--- config.mk ---
export PLATFORM = asap7
export DESIGN_NAME = bram_port_master_flat
export DESIGN_NICKNAME = d
export VERILOG_FILES = /design/src/rtl/bram_port_pkg.sv /design/src/rtl/bram_port_master_if.sv /design/src/rtl/bram_rsp_fifo.sv /design/src/rtl/bram_port_master.sv /design/src/flat_wrapper.sv
export SDC_FILE = /design/constraint.sdc
export NUM_CORES = 1
export LEC_CHECK = 0
export BUFFER_PORTS_ARGS = -buffer_cell BUFx4_ASAP7_75t_R
export CORE_UTILIZATION = 47
export CORNER = TC
export DETAILED_ROUTE_END_ITERATION = 8
export MAX_ROUTING_LAYER = M5
export PLACE_DENSITY = 0.71
export SLEW_MARGIN = 20
export SYNTH_ARGS = -nofsm -noshare
export SYNTH_HDL_FRONTEND = slang
export SYNTH_HIERARCHICAL = 1
export SYNTH_MINIMUM_KEEP_SIZE = 0
export SYNTH_SLANG_ARGS = --single-unit
--- constraint.sdc ---
# times in ps, capacitances in fF
create_clock -name CLKA -period 380 [get_ports CLKA]
set_input_delay 114 -clock CLKA [delete_from_list [all_inputs] [get_ports CLKA]]
set_output_delay 114 -clock CLKA [all_outputs]
set_load 2 [all_outputs]
--- src/rtl/bram_port_pkg.sv ---
// Shared constants for the block-RAM port master and its response FIFO.
package bram_port_pkg;

  // Default RAM geometry.
  localparam int AW_DEF = 8;
  localparam int DW_DEF = 16;

  // Smallest response FIFO that still sustains one request per cycle.
  localparam int RESP_DEPTH_MIN = 3;

  // Request opcode carried on REQ_WE.
  localparam logic OP_RD = 1'b0;
  localparam logic OP_WR = 1'b1;

  // Width of a counter that must hold the values 0..depth inclusive.
  function automatic int cnt_width(input int depth);
    return $clog2(depth + 1);
  endfunction

endpackage

--- src/rtl/bram_port_master_if.sv ---
// Request, response and RAM-pin bundle of the block-RAM port master.
// slave  : the port master itself (serves requests, drives the RAM pins).
// master : the client side plus the RAM primitive (issues requests, returns DO).
interface bram_port_master_if
  import bram_port_pkg::*;
#(
  parameter int AW = AW_DEF,
  parameter int DW = DW_DEF
) ();

  logic          REQ_VALID;
  logic          REQ_READY;
  logic          REQ_WE;
  logic [AW-1:0] REQ_ADDR;
  logic [DW-1:0] REQ_WDATA;

  logic          RSP_VALID;
  logic          RSP_READY;
  logic [DW-1:0] RSP_RDATA;

  logic          RAM_EN;
  logic          RAM_WE;
  logic [AW-1:0] RAM_ADDR;
  logic [DW-1:0] RAM_DI;
  logic [DW-1:0] RAM_DO;

  logic          BUSY;

  modport slave (
    input  REQ_VALID, REQ_WE, REQ_ADDR, REQ_WDATA, RSP_READY, RAM_DO,
    output REQ_READY, RSP_VALID, RSP_RDATA, RAM_EN, RAM_WE, RAM_ADDR, RAM_DI, BUSY
  );

  modport master (
    output REQ_VALID, REQ_WE, REQ_ADDR, REQ_WDATA, RSP_READY, RAM_DO,
    input  REQ_READY, RSP_VALID, RSP_RDATA, RAM_EN, RAM_WE, RAM_ADDR, RAM_DI, BUSY
  );

endinterface

--- src/rtl/bram_rsp_fifo.sv ---
// Small synchronous FIFO buffering captured read data until the consumer takes it.
// Overflow/underflow protection is left to the caller's credit logic.
module bram_rsp_fifo
  import bram_port_pkg::*;
#(
  parameter  int DW         = DW_DEF,
  parameter  int RESP_DEPTH = RESP_DEPTH_MIN,
  localparam int CNT_W      = cnt_width(RESP_DEPTH)
) (
  input  logic             CLKA,
  input  logic             RSTB,
  input  logic             push_i,
  input  logic [DW-1:0]    push_data_i,
  input  logic             pop_i,
  output logic [DW-1:0]    head_data_o,
  output logic [CNT_W-1:0] count_o
);

  localparam int PTR_W = (RESP_DEPTH > 1) ? $clog2(RESP_DEPTH) : 1;
  localparam logic [PTR_W-1:0] PTR_LAST = PTR_W'(RESP_DEPTH - 1);

  logic [DW-1:0]    mem_q [RESP_DEPTH];
  logic [PTR_W-1:0] wr_ptr_q, wr_ptr_d;
  logic [PTR_W-1:0] rd_ptr_q, rd_ptr_d;
  logic [CNT_W-1:0] count_q, count_d;

  // Pointers wrap at RESP_DEPTH, which need not be a power of two.
  function automatic logic [PTR_W-1:0] ptr_inc(input logic [PTR_W-1:0] p);
    return (p == PTR_LAST) ? '0 : p + 1'b1;
  endfunction

  // Next-state for pointers and occupancy.
  // NOTE: every variable gets its default first, so no path leaves it unassigned and no latch is inferred.
  always_comb begin
    wr_ptr_d = wr_ptr_q;
    rd_ptr_d = rd_ptr_q;
    count_d  = count_q;
    if (push_i) wr_ptr_d = ptr_inc(wr_ptr_q);
    if (pop_i)  rd_ptr_d = ptr_inc(rd_ptr_q);
    case ({push_i, pop_i})
      2'b10:   count_d = count_q + 1'b1;
      2'b01:   count_d = count_q - 1'b1;
      default: count_d = count_q;
    endcase
  end

  // Control state register with synchronous active-high reset.
  // NOTE: non-blocking assignments here so every flop samples pre-edge values regardless of block order.
  always_ff @(posedge CLKA) begin
    if (RSTB) begin
      wr_ptr_q <= '0;
      rd_ptr_q <= '0;
      count_q  <= '0;
    end else begin
      wr_ptr_q <= wr_ptr_d;
      rd_ptr_q <= rd_ptr_d;
      count_q  <= count_d;
    end
  end

  // Data storage write port.
  // NOTE: storage is deliberately not reset; count_q decides which entries are meaningful.
  always_ff @(posedge CLKA) begin
    if (push_i) mem_q[wr_ptr_q] <= push_data_i;
  end

  assign head_data_o = mem_q[rd_ptr_q];
  assign count_o     = count_q;

endmodule

--- src/rtl/bram_port_master.sv ---
// Turns a valid/ready read/write request stream into single-cycle-latency block
// RAM port cycles and returns read data in issue order through a credit-managed
// response FIFO.
module bram_port_master
  import bram_port_pkg::*;
#(
  parameter int AW         = AW_DEF,
  parameter int DW         = DW_DEF,
  parameter int RESP_DEPTH = RESP_DEPTH_MIN
) (
  input logic CLKA,
  input logic RSTB,
  bram_port_master_if.slave bus
);

  localparam int CNT_W = cnt_width(RESP_DEPTH);
  // One extra bit so count + rd_pend cannot overflow before the compare.
  localparam logic [CNT_W:0] DEPTH_C = (CNT_W + 1)'(RESP_DEPTH);

  logic             rd_pend_q, rd_pend_d;
  logic [AW-1:0]    addr_q, addr_d;
  logic [DW-1:0]    di_q, di_d;
  logic [CNT_W-1:0] fifo_count;
  logic [DW-1:0]    fifo_head;
  logic [CNT_W:0]   credit_used;
  logic             req_ready;
  logic             acc;
  logic             rsp_valid;
  logic             rsp_pop;

  // Credit: a read may only be accepted if its response has a guaranteed FIFO
  // slot. Only registered state feeds this, so REQ_READY never combinationally
  // depends on REQ_VALID or RSP_READY; writes are throttled the same way.
  always_comb begin
    credit_used = {1'b0, fifo_count} + {{CNT_W{1'b0}}, rd_pend_q};
    req_ready   = !RSTB && (credit_used < DEPTH_C);
  end

  // Accept decode and RAM address/data next-state; pins hold the last accepted
  // request when idle to avoid needless toggling.
  always_comb begin
    acc       = bus.REQ_VALID && req_ready;
    addr_d    = addr_q;
    di_d      = di_q;
    rd_pend_d = acc && (bus.REQ_WE == OP_RD);
    if (acc) begin
      addr_d = bus.REQ_ADDR;
      di_d   = bus.REQ_WDATA;
    end
  end

  // Read-pending flag and held RAM pin values.
  always_ff @(posedge CLKA) begin
    if (RSTB) begin
      rd_pend_q <= 1'b0;
      addr_q    <= '0;
      di_q      <= '0;
    end else begin
      rd_pend_q <= rd_pend_d;
      addr_q    <= addr_d;
      di_q      <= di_d;
    end
  end

  assign bus.REQ_READY = req_ready;
  assign bus.RAM_EN    = acc;
  assign bus.RAM_WE    = acc && (bus.REQ_WE == OP_WR);
  assign bus.RAM_ADDR  = addr_d;
  assign bus.RAM_DI    = di_d;

  // RAM_DO is valid in the cycle after a read was issued; capture it then.
  bram_rsp_fifo #(
    .DW         (DW),
    .RESP_DEPTH (RESP_DEPTH)
  ) u_rsp_fifo (
    .CLKA        (CLKA),
    .RSTB        (RSTB),
    .push_i      (rd_pend_q),
    .push_data_i (bus.RAM_DO),
    .pop_i       (rsp_pop),
    .head_data_o (fifo_head),
    .count_o     (fifo_count)
  );

  // Response side: masked during reset so nothing stale is presented or popped.
  assign rsp_valid     = !RSTB && (fifo_count != '0);
  assign rsp_pop       = rsp_valid && bus.RSP_READY;
  assign bus.RSP_VALID = rsp_valid;
  assign bus.RSP_RDATA = rsp_valid ? fifo_head : '0;
  assign bus.BUSY      = rd_pend_q || (fifo_count != '0);

endmodule

--- src/flat_wrapper.sv ---
// flat-port wrapper written by rule: the top's interface ports become plain ports
module bram_port_master_flat import bram_port_pkg::*;
#(
  parameter int AW         = AW_DEF,
  parameter int DW         = DW_DEF,
  parameter int RESP_DEPTH = RESP_DEPTH_MIN
)
  (CLKA, RSTB, bus_REQ_VALID, bus_REQ_WE, bus_REQ_ADDR, bus_REQ_WDATA, bus_RSP_READY, bus_RAM_DO, bus_REQ_READY, bus_RSP_VALID, bus_RSP_RDATA, bus_RAM_EN, bus_RAM_WE, bus_RAM_ADDR, bus_RAM_DI, bus_BUSY);
  bram_port_master_if #(.AW(AW), .DW(DW)) bus_i ();
  input logic CLKA;
  input logic RSTB;
  input wire logic [$bits(bus_i.REQ_VALID)-1:0] bus_REQ_VALID;
  input wire logic [$bits(bus_i.REQ_WE)-1:0] bus_REQ_WE;
  input wire logic [$bits(bus_i.REQ_ADDR)-1:0] bus_REQ_ADDR;
  input wire logic [$bits(bus_i.REQ_WDATA)-1:0] bus_REQ_WDATA;
  input wire logic [$bits(bus_i.RSP_READY)-1:0] bus_RSP_READY;
  input wire logic [$bits(bus_i.RAM_DO)-1:0] bus_RAM_DO;
  output wire logic [$bits(bus_i.REQ_READY)-1:0] bus_REQ_READY;
  output wire logic [$bits(bus_i.RSP_VALID)-1:0] bus_RSP_VALID;
  output wire logic [$bits(bus_i.RSP_RDATA)-1:0] bus_RSP_RDATA;
  output wire logic [$bits(bus_i.RAM_EN)-1:0] bus_RAM_EN;
  output wire logic [$bits(bus_i.RAM_WE)-1:0] bus_RAM_WE;
  output wire logic [$bits(bus_i.RAM_ADDR)-1:0] bus_RAM_ADDR;
  output wire logic [$bits(bus_i.RAM_DI)-1:0] bus_RAM_DI;
  output wire logic [$bits(bus_i.BUSY)-1:0] bus_BUSY;
  assign bus_i.REQ_VALID = bus_REQ_VALID;
  assign bus_i.REQ_WE = bus_REQ_WE;
  assign bus_i.REQ_ADDR = bus_REQ_ADDR;
  assign bus_i.REQ_WDATA = bus_REQ_WDATA;
  assign bus_i.RSP_READY = bus_RSP_READY;
  assign bus_i.RAM_DO = bus_RAM_DO;
  assign bus_REQ_READY = bus_i.REQ_READY;
  assign bus_RSP_VALID = bus_i.RSP_VALID;
  assign bus_RSP_RDATA = bus_i.RSP_RDATA;
  assign bus_RAM_EN = bus_i.RAM_EN;
  assign bus_RAM_WE = bus_i.RAM_WE;
  assign bus_RAM_ADDR = bus_i.RAM_ADDR;
  assign bus_RAM_DI = bus_i.RAM_DI;
  assign bus_BUSY = bus_i.BUSY;
  bram_port_master #(.AW(AW), .DW(DW), .RESP_DEPTH(RESP_DEPTH)) u_core (.CLKA(CLKA), .RSTB(RSTB), .bus(bus_i));
endmodule
==> results of run 1 <==
-- cell type report --
type	count	area [um2]	share of cell area, %
tap	82	2.391	3.312
clock inverter	1	0.07290	0.1010
timing repair buffer	118	13.53	18.74
sequential	81	23.62	32.71
clock buffer	15	1.618	2.242
inverter	51	2.362	3.271
multi-input combinational	303	28.61	39.62
-- worst min path at each step --
stage | from | endpoint | slack, ps | cells past startpoint
4_1_cts | bus_REQ_WE | u_core/rd_pend_q$_SDFF_PP0_ | 65 | 2
2_1_floorplan | u_core/u_rsp_fifo/mem_q[1][12]$_DFFE_PP_ | u_core/u_rsp_fifo/mem_q[1][12]$_DFFE_PP_ | 69 | 2
6_report | bus_REQ_WE | u_core/rd_pend_q$_SDFF_PP0_ | 67 | 2
3_5_place_dp | u_core/u_rsp_fifo/mem_q[1][13]$_DFFE_PP_ | u_core/u_rsp_fifo/mem_q[1][13]$_DFFE_PP_ | 72 | 2
5_1_grt | bus_REQ_WE | u_core/rd_pend_q$_SDFF_PP0_ | 63 | 2
3_3_place_gp | u_core/u_rsp_fifo/mem_q[1][13]$_DFFE_PP_ | u_core/u_rsp_fifo/mem_q[1][13]$_DFFE_PP_ | 72 | 2
-- through the flow --
stage	instance area [um2]	setup WS, ps	power [uW]
final	72.20	-6.027	646.3
after global routing	72.20	-18.35	666.9
after CTS	71.78	-12.21	647.0
after detailed placement	67.35	-2.787	484.9
after global placement	67.35	-1.029	483.8
after floorplan	58.86	21.33	448.8
-- registers in the layout (all words and copies together) (netlist names), named ones only --
signal	cells
u_core/di_q	16
u_core/u_rsp_fifo/wr_ptr_q	2
u_core/u_rsp_fifo/count_o	2
u_core/u_rsp_fifo/mem_q	48
u_core/rd_pend_q	1
u_core/u_rsp_fifo/rd_ptr_q	2
u_core/addr_q	8
-- cells by family (layout without fill, tap and decap cells) --
| family | after synthesis | count (layout) |
|---|---|---|
| AO/OA/AOI/OAI | 135 | 135 |
| AND/OR/NAND/NOR | 166 | 166 |
| flip-flops | 81 | 81 |
| buffers and inverters | 84 | 185 |
| XOR/XNOR | 2 | 2 |
-- where the power goes --
| part | internal (uW) | switching [uW] | leakage [uW] |
|---|---|---|---|
| registers | 295 | 21.6 | 0.0182 |
| logic | 110 | 62.7 | 0.0532 |
| clock network | 74.1 | 82.9 | 0.00200 |
| total | 479 | 167 | 0.0735 |
-- worst max-delay path: cells and delay by family, from the launching register on --
family	cells	cell delay, ps
flops	1	59
simple gates	1	38
buf+inv	3	61
compound gates	2	48
-- metal layers --
layer | wire length, um | global-route usage (%) | share of wire (%) | vias to the layer above
M7 | 0 | - | 0 | -
M6 | 0 | - | 0 | 0
M5 | 48 | 3.280 | 4.5 | 0
M3 | 473 | 14.31 | 44 | 183
M1 | - | - | - | 1685
M2 | 445 | 16.69 | 41 | 1995
M4 | 106 | 3.797 | 9.9 | 55
-- cells in the mapped netlist (all sizes together) --
master / instances
AND3: 30
BUF: 33
XNOR2: 2
AND4: 1
DFFHQN: 81
NAND2: 18
OR3: 3
OAI21: 1
OA21: 20
NOR2: 92
AO21: 114
INV: 51
AND2: 22
-- repair_timing --
| item | in CTS | in global routing |
|---|---|---|
| gates cloned | 5 | 1 |
| gates resized for setup | 67 | 11 |
| setup endpoints to repair | 42 | 41 |
| pin swaps | 9 | 25 |
| setup buffers | 10 | 1 |
==> flow_summary.json, run 1 <==
{
  "status": "complete, but fails checks",
  "violations": "negative setup slack",
  "antennaDiodeCount": 0,
  "arrival_ps": 272,
  "clkSinkCount": 81,
  "setup_tns_ps": -80.49,
  "hold_violations": 0,
  "placement.io_buffers": 89,
  "wire_per_inst_um": 1.648,
  "max_freq_mhz": 2590,
  "post-route-util_pct": 58.63,
  "power.density_mw_per_mm2": 8952,
  "routabilityCongestion": 0.6025,
  "syn_nets": 513,
  "via_per_inst": 6.018,
  "r2r_start": "u_core/u_rsp_fifo/count_o[1]$_SDFFE_PP0P_",
  "finalCriticalPeriod_ps": 386.0,
  "initial_core_util_pct": 47.80,
  "timing.rr.end": "u_core/u_rsp_fifo/count_o[1]$_SDFFE_PP0P_",
  "synth_comb_area_leader": "simple AND/OR/NAND/NOR gates",
  "synth_compound_area_share_pct": 22.47,
  "yosysTopAreaCellShare_pct": 40.13,
  "vdd_drop_max_mv": 4.862,
  "drv_cap": 0,
  "grt_pass1_vias": 3839,
  "numCtsBuffers": 9,
  "path_max_fanout": 7,
  "ys_types": 22,
  "ys_ff_latch": 81,
  "ant_nets": 0,
  "cts_hold_buf": 0,
  "final_nets": 609,
  "wl_um": 1073,
  "cts_root_buf": "BUFx4",
  "synth_seq_area_share_pct": 40.13,
  "synth.avg_cell_area_um2": 0.1258,
  "final_layout_size_suffix_gt1_share_pct": 46.22,
  "num_rows": 41,
  "ys_warn_count": 34,
  "placed_cells": 618,
  "synthAdderAreaFrac_pct": 0,
  "cts_tree": "done",
  "grt_max_degree": 34,
  "crit_required_ps": 266,
  "crit_chain": "INVx2 > OAI21x1 > NAND2x2 > BUFx6f > AO21x2 > BUFx6f",
  "core_um2": 123.1,
  "final_cell_mix": "NOR2x1 (92), DFFHQNx1 (81), AO21x2 (75)",
  "leakage_uw": 0.07345,
  "layout_commonest_cell": "NOR2x1",
  "setup_slack_ps": -6.027,
  "fillers": 643,
  "synthesis.area_um2": 58.86,
  "slowest_delay_ps": 60,
  "rsz0062_at_grt": "yes",
  "synth-xor-area-share_pct": 0.5450,
  "io_pins": 90,
  "vias": 3918,
  "clk_latency_ps": 63,
  "synth_simple_gate_area_share_pct": 25.49,
  "slew_headroom_pct": 67.43,
  "drc_errors": 0,
  "crit_path_end_kind": "output port",
  "hold_ws_ps": 66.82,
  "grt_usage_pct": 10.04,
  "dieArea_um2": 174.0,
  "crit_start": "u_core/u_rsp_fifo/count_o[1]$_SDFFE_PP0P_",
  "drt_first_iter_violations": 72,
  "syn2layout_area_growth_pct": 22.67,
  "instances_no_fill": 651,
  "setup_viol": 24,
  "cpMostUsedCell": "BUFx6f",
  "path_class": "reg2out",
  "hold_class": "in2reg",
  "regToRegSetupSlack_ps": 86,
  "synth_area_leader_cell": "DFFHQNx1",
  "critPathCapture": "bus_RAM_ADDR[5]",
  "critPathLaunchType": "register",
  "drv_slew": 0,
  "skew_ps": 3.745,
  "die_y_um": 13.19,
  "clkTransAtPathRegs_ps": 23,
  "worst_pin_slew_ps": 104.2,
  "ctsHtreeMaxLevel": 3,
  "reg2reg_depth": 10,
  "synth_area_leaders": "DFFHQNx1 (40%), NOR2x1 (14%), AO21x2 (13%)",
  "grt_first_pass_wirelength_um": 1755,
  "grt_overflow_total": 0,
  "cpMaxStageDelayCell": "DFFHQNx1",
  "syn_inst": 468,
  "post-route-period-util_pct": 101.6,
  "first_pass_iters": 4,
  "cts_buffer_depth": 2,
  "die_x_um": 13.19,
  "hpwl_um": 690.6
}
Note: power is estimated with default switching activity, not from simulation.
==> run 2: changes to the inputs <==
--- a/config.mk
+++ b/config.mk
@@ -11,6 +11,7 @@
 export DETAILED_ROUTE_END_ITERATION = 8
 export MAX_ROUTING_LAYER = M5
 export PLACE_DENSITY = 0.71
+export SETUP_SLACK_MARGIN = 5.0
 export SLEW_MARGIN = 20
 export SYNTH_ARGS = -nofsm -noshare
 export SYNTH_HDL_FRONTEND = slang
==> run 2 against run 1 <==
The run still ends with negative setup slack unresolved; first-iteration DRC count down 5.6%; critical path depth unchanged; die area unchanged; clock power about the same; critical path type unchanged; critical endpoint is now bus_RSP_RDATA[3]; total power up 1.4%; setup slack worse by 1.5 ps.
==> flow_summary.json, run 2 (synthesis gave the netlist of run 1 again) <==
{
  "clkTransAtPathRegs_ps": 23,
  "grt_overflow_total": 0,
  "rsz0062_at_grt": "yes",
  "cts_buffer_depth": 2,
  "vias": 3937,
  "status": "complete, but fails checks",
  "clkSinkCount": 81,
  "fillers": 644,
  "hpwl_um": 690.6,
  "worst_pin_slew_ps": 104.8,
  "violations": "negative setup slack",
  "syn2layout_area_growth_pct": 25.47,
  "post-route-period-util_pct": 102.0,
  "leakage_uw": 0.07728,
  "first_pass_iters": 4,
  "layout_commonest_cell": "NOR2x1",
  "final_cell_mix": "NOR2x1 (92), DFFHQNx1 (81), AO21x2 (75)",
  "max_freq_mhz": 2581,
  "hold_class": "in2reg",
  "critPathLaunchType": "register",
  "wl_m4_um": 101,
  "setup_viol": 31,
  "routabilityCongestion": 0.6025,
  "cts_hold_buf": 0,
  "core_um2": 123.1,
  "final_layout_size_suffix_gt1_share_pct": 47.64,
  "grt_pass1_vias": 3892,
  "wl_m3_um": 504,
  "numCtsBuffers": 9,
  "ctsHtreeMaxLevel": 3,
  "skew_ps": 3.736,
  "wire_per_inst_um": 1.705,
  "slew_headroom_pct": 67.26,
  "path_max_fanout": 8,
  "grt_usage_pct": 10.29,
  "hold_violations": 0,
  "reg.largest.list": "u_core/u_rsp_fifo/mem_q: 48 flops, u_core/di_q: 16 flops, u_core/addr_q: 8 flops",
  "drt_first_iter_violations": 68,
  "die_y_um": 13.19,
  "power.density_mw_per_mm2": 8879,
  "vdd_drop_max_mv": 4.974,
  "arrival_ps": 274,
  "finalCriticalPeriod_ps": 387.5,
  "wl_m2_um": 465,
  "dieArea_um2": 174.0,
  "drc_errors": 0,
  "hold_ws_ps": 66.80,
  "die_x_um": 13.19,
  "crit_required_ps": 266,
  "cts_root_buf": "BUFx4",
  "ant_nets": 0,
  "clk_latency_ps": 63,
  "num_rows": 41,
  "largest_reg_flops": 48,
  "cts_tree": "done",
  "io_pins": 90,
  "setup_slack_ps": -7.504,
  "antennaDiodeCount": 0,
  "drv_slew": 0,
  "max_flop_register": "u_core/u_rsp_fifo/mem_q",
  "wl_um": 1117,
  "grt_first_pass_wirelength_um": 1793,
  "placement.io_buffers": 89,
  "via_per_inst": 6.011,
  "path_class": "reg2out",
  "final_nets": 613,
  "crit_path_end_kind": "output port",
  "drv_cap": 0,
  "grt_max_degree": 34,
  "initial_core_util_pct": 47.80,
  "power_uw": 655.7
}
-- run 2: cell count changes in the layout (fill, tap and decap cells not counted), sizes merged --
cell,before,now
BUF,133,137
-- run 2: power breakdown --
part	switching, uW	internal, uW	total [uW]
clock	83.3	74.1	157
sequential	23.3	295	318
combinational	65.4	115	180
-- run 2: final cells by class --
class,count,area [um2],share of cell area (%)
Clock inverter,1,0.07290,0.09872
Tap cell,82,2.391,3.238
Inverter,51,2.362,3.198
Multi-Input combinational cell,303,29.31,39.68
Timing Repair Buffer,122,14.48,19.61
Sequential cell,81,23.62,31.98
Clock buffer,15,1.618,2.192
-- run 2: critical path: stages, from the launching register on --
cell	delay (ps)
DFFHQNx1	73
BUFx10	38
NAND2x1	13
OA21x2	23
AO21x1	19
AND2x2	20
BUFx4	24
-- run 2: layer usage --
metal | vias up | GRT usage, % | part of all wire [%]
M7 | - | - | 0
M6 | 0 | - | 0
M5 | 0 | 3.374 | 4.0
M4 | 55 | 3.842 | 9.0
M3 | 171 | 14.73 | 45
M2 | 2018 | 17.07 | 42
M1 | 1693 | - | -
-- run 2: final timing paths --
check | cells past startpoint | endpoint | start | slack (ps)
max | 6 | bus_RSP_RDATA[3] | register | -8
min | 2 | u_core/rd_pend_q$_SDFF_PP0_ | bus_REQ_WE | 67
max reg2reg | 10 | u_core/u_rsp_fifo/count_o[1]$_SDFFE_PP0P_ | u_core/u_rsp_fifo/count_o[1]$_SDFFE_PP0P_ | 84
min reg2reg | 2 | u_core/u_rsp_fifo/mem_q[1][13]$_DFFE_PP_ | u_core/u_rsp_fifo/mem_q[1][13]$_DFFE_PP_ | 72
-- run 2: what timing repair did --
| item | in CTS | in global routing |
|---|---|---|
| setup buffers | 13 | 0 |
| resized for setup | 96 | 21 |
| setup endpoints to repair | 43 | 43 |
| gates cloned | 6 | 2 |
| pin swaps | 16 | 26 |
| endpoints found under the hold margin | 0 | 0 |
-- run 2: stage by stage --
stage | util (%) | area (um2) | instances | setup TNS (ps) | setup slack (ps)
floorplan | - | 58.86 | 468 | 0 | 21.33
global placement | 54.69 | 67.35 | 618 | -6.086 | -1.029
detailed placement | 54.69 | 67.35 | 618 | -29.76 | -2.787
CTS | 59.38 | 73.12 | 653 | -252.9 | -12.21
global route | 59.97 | 73.85 | 655 | -582.4 | -18.68
finish | 59.97 | 73.85 | 655 | -141.8 | -7.504
==> run 3: changes to the inputs <==
--- a/config.mk
+++ b/config.mk
@@ -5,12 +5,11 @@
 export SDC_FILE = /design/constraint.sdc
 export NUM_CORES = 1
 export LEC_CHECK = 0
-export BUFFER_PORTS_ARGS = -buffer_cell BUFx4_ASAP7_75t_R
 export CORE_UTILIZATION = 47
 export CORNER = TC
 export DETAILED_ROUTE_END_ITERATION = 8
+export DONT_BUFFER_PORTS = 1
 export MAX_ROUTING_LAYER = M5
-export PLACE_DENSITY = 0.71
 export SETUP_SLACK_MARGIN = 5.0
 export SLEW_MARGIN = 20
 export SYNTH_ARGS = -nofsm -noshare
==> run 3 against run 2 <==
The flow now finishes without violations; total power fell by 11%; final cell count shrank 15%; register-to-register slack better by 6 ps; first-iteration DRC count shrank 24%; via count fell by 9.2%; critical path depth is the same; global-route usage down 1.0 points; largest power group unchanged; highest routed layer unchanged.
==> flow_summary.json, run 3 (synthesis gave the netlist of run 1 again) <==
{
  "final_nets": 514,
  "crit_required_ps": 266,
  "cts_buffer_depth": 2,
  "routabilityCongestion": 0.5778,
  "die_y_um": 13.19,
  "wire_per_inst_um": 1.801,
  "worst_pin_slew_ps": 100.9,
  "slew_headroom_pct": 68.46,
  "finalCriticalPeriod_ps": 374.1,
  "cts_root_buf": "BUFx4",
  "grt_overflow_total": 0,
  "setup_viol": 0,
  "ant_nets": 0,
  "clkTransAtPathRegs_ps": 23,
  "grt_max_degree": 34,
  "preCtsSetupSlack_ps": 28.98,
  "grt_pass1_vias": 3447,
  "hold_violations": 0,
  "cts_tree": "done",
  "initial_core_util_pct": 47.80,
  "critPathCapture": "bus_RAM_DI[6]",
  "rsz0062_at_grt": "yes",
  "design_area_um2": 61.25,
  "grt_usage_pct": 9.282,
  "crit_start": "u_core/u_rsp_fifo/count_o[0]$_SDFFE_PP0P_",
  "crit_path_end_kind": "output port",
  "drc_errors": 0,
  "antennaDiodeCount": 0,
  "status": "finished clean",
  "regToRegSetupSlack_ps": 90,
  "die_x_um": 13.19,
  "r2r_start": "u_core/u_rsp_fifo/count_o[0]$_SDFFE_PP0P_",
  "dieArea_um2": 174.0,
  "clkSinkCount": 81,
  "timing.rr.end": "u_core/u_rsp_fifo/count_o[1]$_SDFFE_PP0P_",
  "post-route-util_pct": 49.74,
  "setup_slack_ps": 5.901,
  "placement.io_buffers": 0,
  "final_layout_size_suffix_gt1_share_pct": 34.96,
  "hold_class": "in2reg",
  "fillers": 636,
  "hpwl_um": 632.5,
  "num_rows": 41,
  "power.density_mw_per_mm2": 9529,
  "first_pass_iters": 4,
  "path_class": "reg2out",
  "numCtsBuffers": 9,
  "reg2reg_depth": 8,
  "power_uw": 583.6,
  "arrival_ps": 260,
  "place_area_um2": 57.65,
  "critPathLaunchType": "register",
  "max_flop_register": "u_core/u_rsp_fifo/mem_q",
  "max_freq_mhz": 2673,
  "path_max_fanout": 6,
  "vdd_drop_max_mv": 3.065,
  "final_cell_mix": "NOR2x1 (92), DFFHQNx1 (81), AO21x2 (75)",
  "leakage_uw": 0.05711,
  "drv_slew": 0,
  "post-route-period-util_pct": 98.45,
  "layout_commonest_cell": "NOR2x1",
  "wl_um": 998,
  "clk_latency_ps": 62,
  "core_um2": 123.1,
  "largest_reg_flops": 48,
  "grt_first_pass_wirelength_um": 1599,
  "via_per_inst": 6.449,
  "skew_ps": 3.344,
  "drt_first_iter_violations": 52,
  "vias": 3573,
  "ctsHtreeMaxLevel": 3,
  "io_pins": 90,
  "reg.largest.list": "u_core/u_rsp_fifo/mem_q: 48 flops, u_core/di_q: 16 flops, u_core/addr_q: 8 flops",
  "syn2layout_area_growth_pct": 4.063,
  "drv_cap": 0,
  "hold_ws_ps": 43.33
}
## run 3: critical path, cell delays in order, from the launching register on
cell and delay [ps]:
DFFHQNx1 64, INVx2 13, OAI21x1 20, BUFx6f 26, BUFx6f 21, AND3x1 28
AO21x2 22
## run 3: worst min path at each step
stage	start	end	cells past startpoint
finish	bus_REQ_WE	u_core/rd_pend_q$_SDFF_PP0_	1
CTS	bus_REQ_WE	u_core/rd_pend_q$_SDFF_PP0_	1
global route	bus_REQ_WE	u_core/rd_pend_q$_SDFF_PP0_	1
global placement	u_core/u_rsp_fifo/mem_q[1][13]$_DFFE_PP_	u_core/u_rsp_fifo/mem_q[1][13]$_DFFE_PP_	2
floorplan	u_core/u_rsp_fifo/mem_q[1][12]$_DFFE_PP_	u_core/u_rsp_fifo/mem_q[1][12]$_DFFE_PP_	2
detailed placement	u_core/u_rsp_fifo/mem_q[1][13]$_DFFE_PP_	u_core/u_rsp_fifo/mem_q[1][13]$_DFFE_PP_	2
## run 3: per-stage QoR
step / instances / setup TNS [ps]
2_1_floorplan: 468 / 0
3_3_place_gp: 524 / 0
3_5_place_dp: 524 / 0
4_1_cts: 550 / 0
5_1_grt: 554 / -102.5
6_report: 554 / 0
## run 3: power by group
group          total (uW)  switching (uW)  internal (uW)
clock network         140            79.9           60.0
logic                 128            50.9           76.9
registers             316            21.2            295
total                 584             152            432
## run 3: routing by layer
layer  wire length (um)  GRT usage [%]  up-vias
M4                   95          3.593       50
M2                  426          15.57     1844
M1                    -              -     1493
M5                   59          3.913        0
M6                    0              -        0
M3                  416          12.40      186
M7                    0              -        -
## run 3: what timing repair did
| item | CTS | global route |
|---|---|---|
| gates resized for setup | 19 | 4 |
| pin swaps | 23 | 5 |
| setup buffers | 8 | 3 |
| setup endpoints to repair | 36 | 40 |
| cloned | 4 | 1 |
| hold buffers | 0 | 0 |
## run 3: layout make-up
class	instances	area, um2	area share [%]
repair buffers	23	2.872	4.689
clock buffers	14	1.371	2.238
well taps	82	2.391	3.904
multi-input cells	303	28.66	46.80
inverters	51	2.333	3.809
flip-flops and latches	81	23.62	38.56
